Note: the PDK is modified. The flow below ran on IHP SG13G2 with a modified .lib file, in which the cells' delays, pin capacitances and power were randomly rescaled. The results are therefore not those of the original IHP SG13G2. The other PDK files (.lef, .gds, wire RC) are unchanged.

**src/rtl/bus_distributor_4_outputs.sv**
```systemverilog
// bus_distributor_4_outputs: registered 1-to-4 fan-out with valid/ready
// handshakes. Each accepted word goes to one addressed channel, to the
// round-robin channel, or to all four channels. Per-channel bubble inversion
// is applied as the word is loaded into its output slot.
module bus_distributor_4_outputs #(
  parameter int          NrOfBits    = 1,
  parameter logic [3:0]  BubblesMask = 4'b0000
) (
  input  logic                clock,
  input  logic                reset_n,
  input  logic [NrOfBits-1:0] in_data,
  input  logic                in_valid,
  output logic                in_ready,
  input  logic [1:0]          in_sel,
  input  logic                in_auto,
  input  logic                in_bcast,
  output logic [NrOfBits-1:0] out1_data,
  output logic                out1_valid,
  input  logic                out1_ready,
  output logic [NrOfBits-1:0] out2_data,
  output logic                out2_valid,
  input  logic                out2_ready,
  output logic [NrOfBits-1:0] out3_data,
  output logic                out3_valid,
  input  logic                out3_ready,
  output logic [NrOfBits-1:0] out4_data,
  output logic                out4_valid,
  input  logic                out4_ready
);

  logic [NrOfBits-1:0] data_q [4];
  logic [NrOfBits-1:0] data_d [4];
  logic [3:0]          valid_q;
  logic [3:0]          valid_d;
  logic [1:0]          rr_ptr_q;
  logic [1:0]          rr_ptr_d;

  logic [3:0]          out_ready;
  logic [3:0]          slot_free;
  logic [3:0]          target;
  logic                xfer;

  assign out_ready = {out4_ready, out3_ready, out2_ready, out1_ready};

  // Target selection and acceptance: broadcast needs every slot free, other
  // modes only need the one targeted slot free (a draining slot counts as free).
  always_comb begin
    slot_free = ~valid_q | out_ready;
    target    = 4'b0000;
    in_ready  = 1'b0;
    if (in_bcast) begin
      target   = 4'b1111;
      in_ready = &slot_free;
    end else if (in_auto) begin
      target   = 4'b0001 << rr_ptr_q;
      in_ready = |(target & slot_free);
    end else begin
      target   = 4'b0001 << in_sel;
      in_ready = |(target & slot_free);
    end
    xfer = in_valid && in_ready;
  end

  // Slot update: a load wins over a drain, a drained slot keeps its old data,
  // and the pointer only advances on auto-mode transfers.
  always_comb begin
    rr_ptr_d = rr_ptr_q;
    for (int k = 0; k < 4; k++) begin
      data_d[k]  = data_q[k];
      valid_d[k] = valid_q[k];
      if (xfer && target[k]) begin
        data_d[k]  = in_data ^ {NrOfBits{BubblesMask[k]}};
        valid_d[k] = 1'b1;
      end else if (valid_q[k] && out_ready[k]) begin
        valid_d[k] = 1'b0;
      end
    end
    if (xfer && !in_bcast && in_auto) begin
      rr_ptr_d = rr_ptr_q + 2'd1;
    end
  end

  // Slot and pointer registers; reset discards any held words.
  always_ff @(posedge clock or negedge reset_n) begin
    if (!reset_n) begin
      for (int k = 0; k < 4; k++) begin
        data_q[k] <= '0;
      end
      valid_q  <= 4'b0000;
      rr_ptr_q <= 2'd0;
    end else begin
      for (int k = 0; k < 4; k++) begin
        data_q[k] <= data_d[k];
      end
      valid_q  <= valid_d;
      rr_ptr_q <= rr_ptr_d;
    end
  end

  assign out1_data  = data_q[0];
  assign out2_data  = data_q[1];
  assign out3_data  = data_q[2];
  assign out4_data  = data_q[3];
  assign out1_valid = valid_q[0];
  assign out2_valid = valid_q[1];
  assign out3_valid = valid_q[2];
  assign out4_valid = valid_q[3];

endmodule
```
**config.mk**
```make
export PLATFORM = ihp-sg13g2
export DESIGN_NAME = bus_distributor_4_outputs
export DESIGN_NICKNAME = d
export VERILOG_FILES = /design/src/rtl/bus_distributor_4_outputs.sv
export SDC_FILE = /design/constraint.sdc
export NUM_CORES = 1
export LEC_CHECK = 0
export BUFFER_PORTS_ARGS = -buffer_cell sg13g2_buf_4
export CORE_AREA = 35 35 98 101
export CTS_BUF_LIST = sg13g2_buf_2
export DETAILED_ROUTE_END_ITERATION = 16
export DIE_AREA = 0 0 133 136
export HOLD_SLACK_MARGIN = 0.05
export LIB_FILES = /design/modified/sg13g2_stdcell_typ_1p20V_25C.lib
export PLACE_DENSITY = 0.61
export SYNTH_ARGS = -nofsm -noshare
export SYNTH_HDL_FRONTEND = slang
export SYNTH_SLANG_ARGS = --single-unit
```
**constraint.sdc**
```tcl
create_clock -name clock -period 0.8 [get_ports clock]
set_input_delay 0.16 -clock clock [delete_from_list [all_inputs] [get_ports clock]]
set_output_delay 0.16 -clock clock [all_outputs]
set_load 0.05 [all_outputs]
```
**ihp-sg13g2_excerpts/config.mk**
```make
# Some lines of ihp-sg13g2/config.mk
# The design's config.mk overrides what is set with ?=.
export DONT_USE_CELLS += \
sg13g2_lgcp_1 \
sg13g2_sighold \
sg13g2_slgcp_1 \
sg13g2_dfrbp_2
export MIN_ROUTING_LAYER    ?= Metal2
export MAX_ROUTING_LAYER    ?= Metal5
```
**ihp-sg13g2_excerpts/tech.lef**
```lef
# Some lines of ihp-sg13g2/lef/sg13g2_tech.lef
LAYER Metal2
  TYPE ROUTING ;
  DIRECTION VERTICAL ;
  PITCH 0.48 ;
  WIDTH 0.20 ;
END Metal2
LAYER Metal3
  TYPE ROUTING ;
  DIRECTION HORIZONTAL ;
  PITCH 0.42 ;
  WIDTH 0.20 ;
END Metal3
LAYER Metal4
  TYPE ROUTING ;
  DIRECTION VERTICAL ;
  PITCH 0.48 ;
  WIDTH 0.20 ;
END Metal4
LAYER Metal5
  TYPE ROUTING ;
  DIRECTION HORIZONTAL ;
  PITCH 0.42 ;
  WIDTH 0.20 ;
END Metal5
# Some lines of ihp-sg13g2/lef/sg13g2_stdcell.lef
SITE CoreSite
  CLASS CORE ;
  SIZE 0.48 BY 3.78 ;
END CoreSite
```
**ihp-sg13g2_excerpts/setRC.tcl**
```tcl
# Some lines of ihp-sg13g2/setRC.tcl
# kohm/um and pF/um, for estimates until the routed wires are extracted.
set_layer_rc -layer Metal2 -resistance 2.53519E-03 -capacitance 1.69121E-04
set_layer_rc -layer Metal3 -resistance 1.54329E-03 -capacitance 1.82832E-04
set_layer_rc -layer Metal4 -resistance 6.31424E-04 -capacitance 1.66454E-04
set_layer_rc -layer Metal5 -resistance 6.84051E-04 -capacitance 8.57431E-05
set_wire_rc -signal -resistance 2.07259E-03 -capacitance 1.73072E-04
set_wire_rc -clock -resistance 2.48603E-03 -capacitance 1.44812E-04
```
**ihp-sg13g2_excerpts/modified/cells.lib**
```liberty
/* modified .lib (not the original values) */
/* An excerpt, not the whole library; the values are the modified ones that the flow read. It holds,
   for a selection of cell families, the type with the most total area after synthesis of run 1. It
   also covers part of the worst setup path after layout of run 1. Some of that path's arcs have
   their delay table, with only the index points near the path's slews and loads. Of an arc's
   conditions, only those that set its delay on the path are kept. The other tables are samples, cut
   to their first index points. Everything else is left out. */
/* /design/modified/sg13g2_stdcell_typ_1p20V_25C.lib (modified) */
library (sg13g2_stdcell_typ_1p20V_25C) {
  delay_model : table_lookup;
  capacitive_load_unit (1,pf);
  leakage_power_unit : "1pW";
  time_unit : "1ns";
  voltage_unit : "1V";
  nom_voltage : 1.2;
  power_lut_template (POWER_7x7ds1) {
    variable_1 : input_transition_time;
    variable_2 : total_output_net_capacitance;
  }
  lu_table_template (TIMING_DELAY_7x7ds1) {
    variable_1 : input_net_transition;
    variable_2 : total_output_net_capacitance;
  }
  power_lut_template (passive_POWER_7x1ds1) {
    variable_1 : input_transition_time;
  }
  cell (sg13g2_a21o_1) {
    area : 12.7008;
    pin (X) {
      direction : "output";
      function : "((A1*A2)+B1)";
      timing () {
        related_pin : "B1";
        timing_sense : positive_unate;
        timing_type : combinational;
        when : "(A1 * !A2)";
        cell_fall (TIMING_DELAY_7x7ds1) {
          index_1 ("0.0186, 0.0966, 0.174");
          index_2 ("0.001, 0.0234");
          values ( \
            "0.0540841, 0.0928518", \
            "0.07353, 0.112521", \
            "0.0876948, 0.127597" \
          );
        }
      }
    }
    pin (A1) {
      direction : "input";
      capacitance : 0.0026904;
    }
    pin (A2) {
      direction : "input";
      capacitance : 0.00277927;
    }
    pin (B1) {
      direction : "input";
      capacitance : 0.00260531;
    }
  }
  cell (sg13g2_a221oi_1) {
    area : 14.5152;
    cell_leakage_power : 268.355;
    pin (Y) {
      direction : "output";
      function : "!((A1*A2)+(B1*B2)+C1)";
      internal_power () {
        related_pin : "C1";
        rise_power (POWER_7x7ds1) {
          index_1 ("0.0186, 0.0966, 0.174");
          index_2 ("0.001, 0.0234");
          values ( \
            "0.00626022, 0.0067851", \
            "0.00601953, 0.00638365", \
            "0.00624563, 0.00639197" \
          );
        }
      }
    }
    pin (A1) {
      direction : "input";
      capacitance : 0.00293688;
    }
    pin (A2) {
      direction : "input";
      capacitance : 0.00297245;
    }
    pin (B1) {
      direction : "input";
      capacitance : 0.00289528;
    }
    pin (B2) {
      direction : "input";
      capacitance : 0.00299038;
    }
    pin (C1) {
      direction : "input";
      capacitance : 0.00282734;
    }
  }
  cell (sg13g2_and2_1) {
    area : 9.072;
    cell_leakage_power : 319.255;
    pin (X) {
      direction : "output";
      function : "(A*B)";
      timing () {
        related_pin : "A";
        timing_sense : positive_unate;
        timing_type : combinational;
        cell_rise (TIMING_DELAY_7x7ds1) {
          index_1 ("0.0186, 0.0966, 0.174");
          index_2 ("0.001, 0.0234, 0.039");
          values ( \
            "0.0437563, 0.0891541, 0.117998", \
            "0.0650016, 0.111042, 0.139836", \
            "0.0789433, 0.125529, 0.154472" \
          );
        }
      }
    }
    pin (A) {
      direction : "input";
      capacitance : 0.00251713;
    }
    pin (B) {
      direction : "input";
      capacitance : 0.00251076;
    }
  }
  cell (sg13g2_buf_4) {
    area : 14.5152;
    pin (X) {
      direction : "output";
      function : "A";
      timing () {
        related_pin : "A";
        timing_sense : positive_unate;
        timing_type : combinational;
        cell_fall (TIMING_DELAY_7x7ds1) {
          index_1 ("0.0186, 0.0966, 0.174");
          index_2 ("0.001, 0.0936");
          values ( \
            "0.0343445, 0.0696553", \
            "0.0549148, 0.0907803", \
            "0.0684888, 0.105502" \
          );
        }
      }
    }
    pin (A) {
      direction : "input";
      capacitance : 0.00503492;
    }
  }
  cell (sg13g2_buf_8) {
    area : 23.5872;
    cell_leakage_power : 858.936;
    pin (X) {
      direction : "output";
      function : "A";
    }
    pin (A) {
      direction : "input";
      capacitance : 0.0116495;
    }
  }
  cell (sg13g2_dfrbpq_1) {
    area : 48.9888;
    cell_leakage_power : 781.089;
    pin (Q) {
      direction : "output";
      function : "IQ";
    }
    pin (CLK) {
      direction : "input";
      capacitance : 0.00312974;
      internal_power () {
        rise_power (passive_POWER_7x1ds1) {
          index_1 ("0.0186, 0.0966");
          values ( \
            "0.0217622, 0.0210012" \
          );
        }
      }
    }
    pin (D) {
      direction : "input";
      capacitance : 0.00160417;
    }
    pin (RESET_B) {
      direction : "input";
      capacitance : 0.00574793;
    }
    ff (IQ,IQN) {
      clear : "RESET_B'";
      clocked_on : "CLK";
      next_state : "D";
    }
  }
  cell (sg13g2_dfrbpq_2) {
    area : 50.8032;
    pin (Q) {
      direction : "output";
      function : "IQ";
      timing () {
        related_pin : "CLK";
        timing_sense : non_unate;
        timing_type : rising_edge;
        cell_fall (TIMING_DELAY_7x7ds1) {
          index_1 ("0.0186, 0.0966, 0.174");
          index_2 ("0.001, 0.0468");
          values ( \
            "0.0950737, 0.130626", \
            "0.116493, 0.152004", \
            "0.130922, 0.166431" \
          );
        }
      }
    }
    pin (CLK) {
      direction : "input";
      capacitance : 0.00314034;
    }
    pin (D) {
      direction : "input";
      capacitance : 0.00160831;
    }
    pin (RESET_B) {
      direction : "input";
      capacitance : 0.00579771;
    }
    ff (IQ,IQN) {
      clear : "RESET_B'";
      clocked_on : "CLK";
      next_state : "D";
    }
  }
  cell (sg13g2_inv_1) {
    area : 5.4432;
    cell_leakage_power : 100.805;
    pin (Y) {
      direction : "output";
      function : "!(A)";
      timing () {
        related_pin : "A";
        timing_sense : negative_unate;
        timing_type : combinational;
        cell_rise (TIMING_DELAY_7x7ds1) {
          index_1 ("0.0186, 0.0966, 0.174");
          index_2 ("0.001, 0.0234");
          values ( \
            "0.0154235, 0.0636727", \
            "0.0298751, 0.0955342", \
            "0.0370945, 0.120773" \
          );
        }
      }
    }
    pin (A) {
      direction : "input";
      capacitance : 0.00321154;
    }
  }
  cell (sg13g2_mux2_1) {
    area : 18.144;
    cell_leakage_power : 312.851;
    pin (X) {
      direction : "output";
      function : "(!S*A0)+(S*A1)";
      timing () {
        related_pin : "A1";
        timing_sense : positive_unate;
        timing_type : combinational;
        cell_fall (TIMING_DELAY_7x7ds1) {
          index_1 ("0.0186, 0.0966");
          index_2 ("0.001, 0.0234, 0.039");
          values ( \
            "0.0562562, 0.0996254, 0.121385", \
            "0.0746315, 0.118573, 0.140446" \
          );
        }
      }
      internal_power () {
        related_pin : "S";
        rise_power (POWER_7x7ds1) {
          index_1 ("0.0186, 0.0966, 0.174");
          index_2 ("0.001, 0.0234, 0.039");
          values ( \
            "0.0177905, 0.0185364, 0.0185903", \
            "0.0176114, 0.0183196, 0.0184341", \
            "0.0175503, 0.0181197, 0.0182404" \
          );
        }
      }
    }
    pin (A0) {
      direction : "input";
      capacitance : 0.00333666;
    }
    pin (A1) {
      direction : "input";
      capacitance : 0.00346153;
    }
    pin (S) {
      direction : "input";
      capacitance : 0.00606037;
    }
  }
  cell (sg13g2_nand2b_1) {
    area : 9.072;
    cell_leakage_power : 158.2;
    pin (Y) {
      direction : "output";
      function : "!(!A_N*B)";
      timing () {
        related_pin : "A_N";
        timing_sense : positive_unate;
        timing_type : combinational;
        cell_rise (TIMING_DELAY_7x7ds1) {
          index_1 ("0.0186, 0.0966, 0.174");
          index_2 ("0.001, 0.0234, 0.039");
          values ( \
            "0.0354211, 0.0799428, 0.109537", \
            "0.0580999, 0.10301, 0.132731", \
            "0.072403, 0.117724, 0.147398" \
          );
        }
      }
    }
    pin (A_N) {
      direction : "input";
      capacitance : 0.00300452;
    }
    pin (B) {
      direction : "input";
      capacitance : 0.004054;
    }
  }
  cell (sg13g2_nor2b_1) {
    area : 9.072;
    cell_leakage_power : 183.664;
    pin (Y) {
      direction : "output";
      function : "!(A+!B_N)";
    }
    pin (A) {
      direction : "input";
      capacitance : 0.00274807;
    }
    pin (B_N) {
      direction : "input";
      capacitance : 0.00212997;
    }
  }
  cell (sg13g2_nor2b_2) {
    area : 12.7008;
    pin (Y) {
      direction : "output";
      function : "!(A+!B_N)";
      timing () {
        related_pin : "B_N";
        timing_sense : positive_unate;
        timing_type : combinational;
        cell_fall (TIMING_DELAY_7x7ds1) {
          index_1 ("0.0186, 0.0966, 0.174");
          index_2 ("0.001, 0.0468, 0.078");
          values ( \
            "0.0448317, 0.0830573, 0.10618", \
            "0.0683776, 0.107275, 0.130441", \
            "0.0841485, 0.123939, 0.147164" \
          );
        }
      }
    }
    pin (A) {
      direction : "input";
      capacitance : 0.00533135;
    }
    pin (B_N) {
      direction : "input";
      capacitance : 0.00251964;
    }
  }
  cell (sg13g2_o21ai_1) {
    area : 9.072;
    cell_leakage_power : 195.026;
    pin (Y) {
      direction : "output";
      function : "!((A1+A2)*B1)";
      timing () {
        related_pin : "A1";
        timing_sense : negative_unate;
        timing_type : combinational;
        cell_rise (TIMING_DELAY_7x7ds1) {
          index_1 ("0.0186, 0.0966, 0.174");
          index_2 ("0.001, 0.0234");
          values ( \
            "0.0474575, 0.158775", \
            "0.0676973, 0.181783", \
            "0.0808576, 0.201473" \
          );
        }
      }
    }
    pin (A1) {
      direction : "input";
      capacitance : 0.00492246;
    }
    pin (A2) {
      direction : "input";
      capacitance : 0.00487728;
    }
    pin (B1) {
      direction : "input";
      capacitance : 0.00468606;
    }
  }
  cell (sg13g2_or2_2) {
    area : 10.8864;
    cell_leakage_power : 443.834;
    pin (X) {
      direction : "output";
      function : "(A+B)";
      timing () {
        related_pin : "A";
        timing_sense : positive_unate;
        timing_type : combinational;
        cell_rise (TIMING_DELAY_7x7ds1) {
          index_1 ("0.0186, 0.0966");
          index_2 ("0.001, 0.0468");
          values ( \
            "0.0346202, 0.0718572", \
            "0.0562234, 0.09386" \
          );
        }
      }
    }
    pin (A) {
      direction : "input";
      capacitance : 0.00299643;
    }
    pin (B) {
      direction : "input";
      capacitance : 0.00278603;
    }
  }
  cell (sg13g2_xor2_1) {
    area : 14.5152;
    cell_leakage_power : 371.482;
    pin (X) {
      direction : "output";
      function : "(A^B)";
      timing () {
        related_pin : "A";
        timing_sense : non_unate;
        timing_type : combinational;
        cell_rise (TIMING_DELAY_7x7ds1) {
          index_1 ("0.0186, 0.0966");
          index_2 ("0.001, 0.0234, 0.039");
          values ( \
            "0.0364102, 0.118214, 0.17424", \
            "0.0541506, 0.138736, 0.194945" \
          );
        }
      }
    }
    pin (A) {
      direction : "input";
      capacitance : 0.00545801;
    }
    pin (B) {
      direction : "input";
      capacitance : 0.00487883;
    }
  }
}
```
Results with the modified .lib:
# Word-level counts from Yosys, hierarchy flattened
# Cells that the tools add are included.
[word_totals] ff_bits=10 out_inout_bits=9 elab_cells=47
[classes] n_addsub=1 shifts=2 mux=12 bitwise=4 n_reduce_logical=19
[op_table] operator="$logic_and A1 B1 Y1" n=11
[op_table] operator="$mux W1" n=10
[op_table] operator="$and A4 B4 Y4" n=2
[op_table] operator="$mux W4" n=2
[op_table] operator="$reduce_bool A2 Y1" n=4
[op_table] operator="$reduce_or A4 Y1" n=2
[op_table] operator="$shl A1 B2 Y4 const A" n=2
[op_table] operator="$not A4 Y4" n=1
[op_table] operator="$or A4 B4 Y4" n=1
[op_table] operator="$reduce_and A4 Y1" n=1
[op_table] operator="$add A2 B1 Y2 const B" n=1
[op_table] operator="$logic_not A1 Y1" n=1

# Logic depth before layout (Yosys ltp)
# Gate-level depths: netlist of run 1.
[logic_depth] depth_word=9 ltp_mapped=6

# Worst setup path before layout of run 1
# No wires, ideal clock.
[synth_path] path_kind="input -> output" startpoint="input port in_auto" endpoint="output port in_ready" arrival_ns=0.644 required_time_ns=0.640 path_slack_ns=-0.004 path_stages=5 path_buffers=1 cell_sequence="buf_8 mux2_1 a221oi_1 a21oi_1 a21o_1"
[synth_via] elab_chain_cells=2
[synth_rtl] item="start, declared" line="15" source="input logic in_auto,"
[synth_rtl] item="$mux W1" line="54" source="end else if (in_auto) begin"
[synth_rtl] item="$mux W1" line="51" source="if (in_bcast) begin"
[synth_rtl] item="end, declared" line="13" source="output logic in_ready,"
# No other way between the ends.

# Final worst setup path of run 1
[layout_path] startpoint="register rr_ptr_q[1]" endpoint="output port in_ready"
[layout_via] elab_chain_cells=5
[layout_rtl] item="start, declared" line="35" source="logic [1:0] rr_ptr_q;"
[layout_rtl] item="start signal, assigned" line="96" source="rr_ptr_q <= rr_ptr_d;"
[layout_rtl] item="$shl A1 B2 Y4" line="55" source="target = 4'b0001 << rr_ptr_q;"
[layout_rtl] item="$and A4 B4 Y4" line="56" source="in_ready = |(target & slot_free);"
[layout_rtl] item="$reduce_or A4 Y1" line="56"
[layout_rtl] item="$mux W1" line="54"
[layout_rtl] item="$mux W1" line="51"
# No other way between the ends.

# Cells and area after synthesis of run 1, for the excerpt's cell types
[synth_cells_by_type] cell="dfrbpq_1" n=10 area_um2=489.9
[synth_cells_by_type] cell="mux2_1" n=5 area_um2=90.7
[synth_cells_by_type] cell="a221oi_1" n=5 area_um2=72.6
[synth_cells_by_type] cell="nor2b_1" n=7 area_um2=63.5
[synth_cells_by_type] cell="nand2b_1" n=4 area_um2=36.3
[synth_cells_by_type] cell="or2_2" n=3 area_um2=32.7
[synth_cells_by_type] cell="xor2_1" n=2 area_um2=29.0
[synth_cells_by_type] cell="o21ai_1" n=3 area_um2=27.2
[synth_cells_by_type] cell="buf_8" n=1 area_um2=23.6
[synth_cells_by_type] cell="a21o_1" n=1 area_um2=12.7
[synth_cells_by_type] cell="nor2b_2" n=1 area_um2=12.7
[synth_cells_by_type] cell="inv_1" n=2 area_um2=10.9
[synth_cells_by_type] cell="and2_1" n=1 area_um2=9.1
[synth_cells_by_type] cell="types not in the excerpt (10)" n=20 area_um2=199.5
[synth_cells_by_type] cell="all cells" n=65 area_um2=1110.3

# Slew, load and delay along the final worst setup path of run 1
# Loads are pin plus wire capacitance. Wire resistance can move a delay away from a plain table lookup.
[layout_path_start] path_kind="register -> output" launch_clock_arrival_ns=0.0834
[layout_arcs] cell="dfrbpq_2" arc="CLK to Q" edge_in_out="rise to fall" wire_delay_in_ns=0.0000 in_slew_ns=0.0302 fanout=4 load_pF=0.0238 arc_delay_ns=0.1157 out_arrival_ns=0.1992
[layout_arcs] cell="nor2b_2" arc="B_N to Y" edge_in_out="fall to fall" wire_delay_in_ns=0.0005 in_slew_ns=0.0280 fanout=2 load_pF=0.0118 arc_delay_ns=0.0567 out_arrival_ns=0.2564
[layout_arcs] cell="mux2_1" arc="A1 to X" edge_in_out="fall to fall" wire_delay_in_ns=0.0002 in_slew_ns=0.0225 fanout=1 load_pF=0.0051 arc_delay_ns=0.0651 out_arrival_ns=0.3217
[layout_arcs] cell="a221oi_1" arc="B2 to Y" edge_in_out="fall to rise" wire_delay_in_ns=0.0000 in_slew_ns=0.0232 fanout=3 load_pF=0.0145 arc_delay_ns=0.1374 out_arrival_ns=0.4591
[layout_arcs] cell="a21oi_1" arc="A1 to Y" edge_in_out="rise to fall" wire_delay_in_ns=0.0002 in_slew_ns=0.1430 fanout=1 load_pF=0.0036 arc_delay_ns=0.0560 out_arrival_ns=0.5153
[layout_arcs] cell="a21o_1" arc="B1 to X" edge_in_out="fall to fall" wire_delay_in_ns=0.0000 in_slew_ns=0.0371 fanout=1 load_pF=0.0052 arc_delay_ns=0.0660 out_arrival_ns=0.5813
[layout_arcs] cell="buf_4" arc="A to X" edge_in_out="fall to fall" wire_delay_in_ns=0.0000 in_slew_ns=0.0198 fanout=1 load_pF=0.0543 arc_delay_ns=0.0542 out_arrival_ns=0.6355
[layout_path_end] arrival_ns=0.6366 required_time_ns=0.6400 path_slack_ns=0.0034

Results with the modified .lib:
==> metrics.csv, run 1 <==
metric,value,unit
DRC viols,0,
routability congestion estimate,0.4897,
clk slew on worst S/H paths,0.03,ns
# hold bufs at CTS,0,
register bit total from synthesis,10,
Reg2Reg Depth,8,
Mean Syn Cell Area,17.08,um2
Final setup viols,0,
Site Rows,16,
max-fanout violation count,0,
Max VDD drop,11.52,mV
post-route cell area,0.001530,mm2
"Clk Latency, worst-skew pair",0.09,ns
final setup skew,0.001687,ns
Total Die Area,0.01809,mm2
Initial Util,29.20,%
CP required,0.64,ns
final max-slew violation count,0,
CP max FO,4,
fin crit period,0.7966,ns
Layout Nets,116,
critical path class,register to output port,
Pwr Density,2379,mW/mm2
pre-CTS WS,0.0002425,ns
CTS tree,built,
CP peak stage delay,0.14,ns
aggregate negative setup slack,0,ns
Non-Filler Instances,102,
Post-Syn Instances,65,
WP data arrival,0.64,ns
Synth Warn #,1,
Max clock buf depth,2,
die width,133,um
Vias,612,
core area,0.003803,mm2
Vias/cell,6.000,
relative slew slack,94.30,%
fin util,40.22,%
initial drt markers,58,
IO buf count,20,
Top Family by Delay on Critical Path,compound AO/OA/AOI/OAI gates,
Avg WL per Cell,27.21,um
worst min path class,primary input to asynchronous set/reset pin,
Area Growth Syn to Fin,37.75,%
reg-to-reg endpoint,out3_data,
worst-margin pin slew,0.1430,ns
post-synth cell types,23,
register area share after synthesis,44.12,%
GRT Util Overall,2.059,%
CTS HTree Levels,1,
TritonCTS buffer count,3,
critical path capture point type,output port,
Max Freq,1255,MHz
R2R Setup Slk,0.08,ns
DPL Wire Length,2322,um
n_diodes,0,
WL final,2775,um
placed cell areas,0.001461,mm2
IO Pins,21,
share of layout cells above drive strength 1,33.33,%
TAP cells,0,
worst r2r src,rr_ptr_q[1],
RSZ-0062 raised after global routing,true,
initial antenna violation count,0,
remaining antenna violation count after routing,0,
syn_nets,77,
largest net degree at the start of global routing,9,
grt total ovfl,0,
Inst Count DP,94,
die height,136,um
CP Cell Sequence,nor2b_2 -> mux2_1 -> a221oi_1 -> a21oi_1 -> a21o_1 -> buf_4,
vias in the first global route,601,
max cap viols,0,
"Slowest-stage cell, CP",a221oi_1,
Lkg Pwr,0.2313,uW
Startpoint Class,register,
Final WS setup,0.003391,ns
first-pass GRT wire length,4010,um
1st-pass router iterations,4,
WP buf/inv,1,
clock sink total,10,
outcome,finished clean,
Final period util,99.58,%
Fin. Hold Viols,0,
clk root buf,buf_2,
synthesized cell area,0.001110,mm2
==> final cells by class <==
| class | count | area [um2] |
|---|---|---|
| sequential | 10 | 493.5 |
| clock buffer | 3 | 27.22 |
| fill | 244 | 2273 |
| timing repair buffer | 35 | 411.9 |
| inverter | 2 | 10.89 |
| multi-input combinational | 52 | 586.1 |
==> layer usage <==
layer	share of wire [%]	wire, um	track usage (%)
Metal2	49	1356	4.589
Metal3	50	1384	3.733
Metal4	1.3	35	0
Metal5	0	0	0
==> power breakdown <==
part / internal (uW) / switching (uW)
Combinational: 809 / 596
Clock: 108 / 104
Sequential: 1910 / 116
Total: 2820 / 816
==> worst max path at each step <==
stage                      startpoint         to  slack [ns]  cells past startpoint
after global placement        in_auto  out3_data        0.01                      8
after global routing      rr_ptr_q[1]   in_ready       -0.04                      6
after floorplan               in_auto   in_ready       0.003                      5
after detailed placement      in_auto  out3_data      0.0002                      8
after CTS                 rr_ptr_q[1]   in_ready        0.01                      6
final                     rr_ptr_q[1]   in_ready       0.003                      6
==> cells in the mapped netlist <==
master / count / area share [%]
xor2_1: 2 / 2.6
nand2_1: 1 / 0.65
mux2_1: 5 / 8.2
buf_8: 1 / 2.1
nor2_1: 3 / 2.0
inv_1: 2 / 0.98
dfrbpq_1: 10 / 44
o21ai_1: 3 / 2.5
or2_2: 3 / 2.9
mux2_2: 1 / 1.8
or2_1: 2 / 1.6
a221oi_1: 5 / 6.5
nand3_1: 2 / 1.6
nor2b_1: 7 / 5.7
a21o_1: 1 / 1.1
and2_1: 1 / 0.82
nor2b_2: 1 / 1.1
nand3b_1: 2 / 2.3
a22oi_1: 2 / 2.0
nor4_1: 1 / 0.98
nand2b_1: 4 / 3.3
nand4_1: 1 / 0.98
a21oi_1: 5 / 4.1
==> flip-flops by register name (all words and copies together) (netlist names) <==
name,flops
out1_data,1
out2_data,1
out3_data,1
out4_data,1
rr_ptr_q,2
valid_q,4
==> cell families (layout without fill, tap and decap cells) <==
group / after synthesis / after routing / synth area share (%)
AND/OR/NAND/NOR: 28 / 28 / 24.02
AO/OA/AOI/OAI: 16 / 16 / 16.17
flip-flops: 10 / 10 / 44.12
multiplexers: 6 / 6 / 9.968
buffers and inverters: 3 / 40 / 3.105
XOR/XNOR: 2 / 2 / 2.615
==> metrics by stage <==
stage / hold WS, ns / total power, uW
after floorplan: 0.1644 / 2826
after global placement: 0.1773 / 3340
after detailed placement: 0.1784 / 3353
after CTS: 0.1700 / 3611
after global routing: 0.1651 / 3763
final: 0.1722 / 3639
==> placed cells by master (no fill, tap or decap), drive strengths merged, types with 3 or more instances in the layout <==
cell type and instances:
nand2b 4, dfrbpq 10, a21oi 5, mux2 6, buf 38, or2 5, nor2 3, o21ai 3
nor2b 8, a221oi 5
==> worst reg2reg max path: cells and delay by family, from the launching register on <==
family,cells,stage delay (ns)
buffers and inverters,3,0.15
multiplexers,1,0.11
AND/OR/NAND/NOR,1,0.06
AO/OA/AOI/OAI,3,0.22
flip-flops,1,0.12
==> timing repair <==
| action | 4_1_cts | 5_1_grt |
|---|---|---|
| resized for setup | 2 | 0 |
| pin swaps | 2 | 1 |
| setup buffers | 1 | 4 |
| hold endpoints to repair | 0 | 0 |
| setup endpoints to repair | 1 | 1 |
No activity file was read; power rests on OpenSTA's default activity.
==> inputs of run 2 (changes only) <==
- RECOVER_POWER: unset -> 100
Results with the modified .lib:
==> metrics.csv, run 2 (synthesized netlist as in run 1, its figures left out) <==
metric,value,unit,change
CP max FO,4,,unchanged
Pwr Density,2376,mW/mm2,-0.12%
IO Pins,21,,unchanged
Final setup viols,0,,unchanged
Final WS setup,0.003132,ns,-0.0002587 ns
share of layout cells above drive strength 1,24.51,%,-8.8 points
core area,0.003803,mm2,unchanged
final setup skew,0.001572,ns,-0.0001145 ns
routability congestion estimate,0.4897,,unchanged
remaining antenna violation count after routing,0,,unchanged
Max Freq,1255,MHz,about the same
worst-margin pin slew,0.1430,ns,-0.000001669 ns
WP data arrival,0.64,ns,about the same
max reg flops,4,,unchanged
initial drt markers,53,,-8.6%
fin crit period,0.7969,ns,+0.0002587 ns
CP required,0.64,ns,about the same
TAP cells,0,,unchanged
1st-pass router iterations,4,,unchanged
"commonest non-fill, non-tap cell in the layout",buf_1,,
Final period util,99.61,%,about the same
Max VDD drop,11.42,mV,-0.80%
first-pass GRT wire length,4010,um,unchanged
worst r2r src,rr_ptr_q[1],,
Inst Count DP,94,,unchanged
CTS HTree Levels,1,,unchanged
reg-to-reg endpoint,out3_data,,
Startpoint Class,register,,
Initial Util,29.20,%,unchanged
WL final,2772,um,-0.11%
initial antenna violation count,0,,unchanged
DPL Wire Length,2322,um,unchanged
clk slew on worst S/H paths,0.03,ns,about the same
Top reg by flops,valid_q,,
outcome,finished clean,,
worst min path class,primary input to asynchronous set/reset pin,,
top flop regs,"valid_q x4, rr_ptr_q x2",,
Area Growth Syn to Fin,31.86,%,
Layout Nets,116,,unchanged
Max clock buf depth,2,,unchanged
GRT Util Overall,2.059,%,unchanged
Reg2Reg Depth,8,,unchanged
R2R Setup Slk,0.08,ns,about the same
Site Rows,16,,unchanged
CTS tree,built,,
vias in the first global route,601,,unchanged
CP endpoint,in_ready,,
Total Die Area,0.01809,mm2,unchanged
final max-slew violation count,0,,unchanged
pre-CTS WS,0.0002425,ns,unchanged
grt total ovfl,0,,unchanged
max cap viols,0,,unchanged
TritonCTS buffer count,3,,unchanged
die width,133,um,unchanged
Vias,612,,unchanged
Lkg Pwr,0.2342,uW,+1.2%
critical path class,register to output port,,
total power draw,3479,uW,-4.4%
clk root buf,buf_2,,
max-fanout violation count,0,,unchanged
clock sink total,10,,unchanged
RSZ-0062 raised after global routing,true,,
Avg WL per Cell,27.18,um,-0.11%
n_diodes,0,,unchanged
critical path capture point type,output port,,
largest net degree at the start of global routing,9,,unchanged
relative slew slack,94.30,%,unchanged
Non-Filler Instances,102,,unchanged
"Clk Latency, worst-skew pair",0.09,ns,about the same
Worst Setup SP,rr_ptr_q[1],,
most frequent cells in the layout,"20 x buf_1, 12 x buf_4, 8 x dfrbpq_1",,
IO buf count,20,,unchanged
die height,136,um,unchanged
DRC viols,0,,unchanged
Filler cells,252,,+3.3%
Fin. Hold Viols,0,,unchanged
Vias/cell,6.000,,unchanged
[run 2: cell type report]
cell class                 instances  area (um2)  share of cell area [%]
timing repair buffer              35       346.6                   23.67
multi-input combinational         52       586.1                   40.02
inverter                           2       10.89                  0.7435
clock buffer                       3       27.22                   1.859
sequential                        10       493.5                   33.71
[run 2: worst min-delay path by stage]
stage | slack [ns] | endpoint
after floorplan | 0.16 | rr_ptr_q[1]
after global placement | 0.18 | out2_data
after detailed placement | 0.18 | out3_data
after CTS | 0.17 | valid_q[1]
after global routing | 0.18 | valid_q[2]
final | 0.18 | valid_q[2]
[run 2: timing repair]
action | in CTS | in global routing
pin swaps | 2 | 1
setup buffers | 1 | 4
endpoints found under the setup margin | 1 | 1
hold buffers | 0 | 0
gates resized for setup | 2 | 0
[run 2: critical path: stages, from the launching register on]
cell      delay [ns]
dfrbpq_2        0.12
nor2b_2         0.06
mux2_1          0.07
a221oi_1        0.14
a21oi_1         0.06
a21o_1          0.07
buf_4           0.05
[run 2: per-layer routing]
layer / routed length, um / track usage [%] / vias up
Metal5: 0 / 0 / -
Metal4: 35 / 0 / 0
Metal3: 1380 / 3.733 / 14
Metal2: 1355 / 4.589 / 278
Metal1: - / - / 320
[run 2: report_power, final]
part / internal (uW) / total (uW) / switching (uW)
clock: 108 / 213 / 104
sequential: 1900 / 2010 / 103
combinational: 663 / 1260 / 596
[run 2: per-stage QoR]
| stage | instance area (um2) | TNS, ns | utilization (%) | hold slack [ns] |
|---|---|---|---|---|
| global placement | 1461 | 0 | 38.41 | 0.1773 |
| floorplan | 1110 | 0 | - | 0.1644 |
| global route | 1464 | -0.03907 | 38.50 | 0.1798 |
| finish | 1464 | 0 | 38.50 | 0.1779 |
| CTS | 1501 | 0 | 39.46 | 0.1700 |
| detailed placement | 1461 | 0 | 38.41 | 0.1784 |
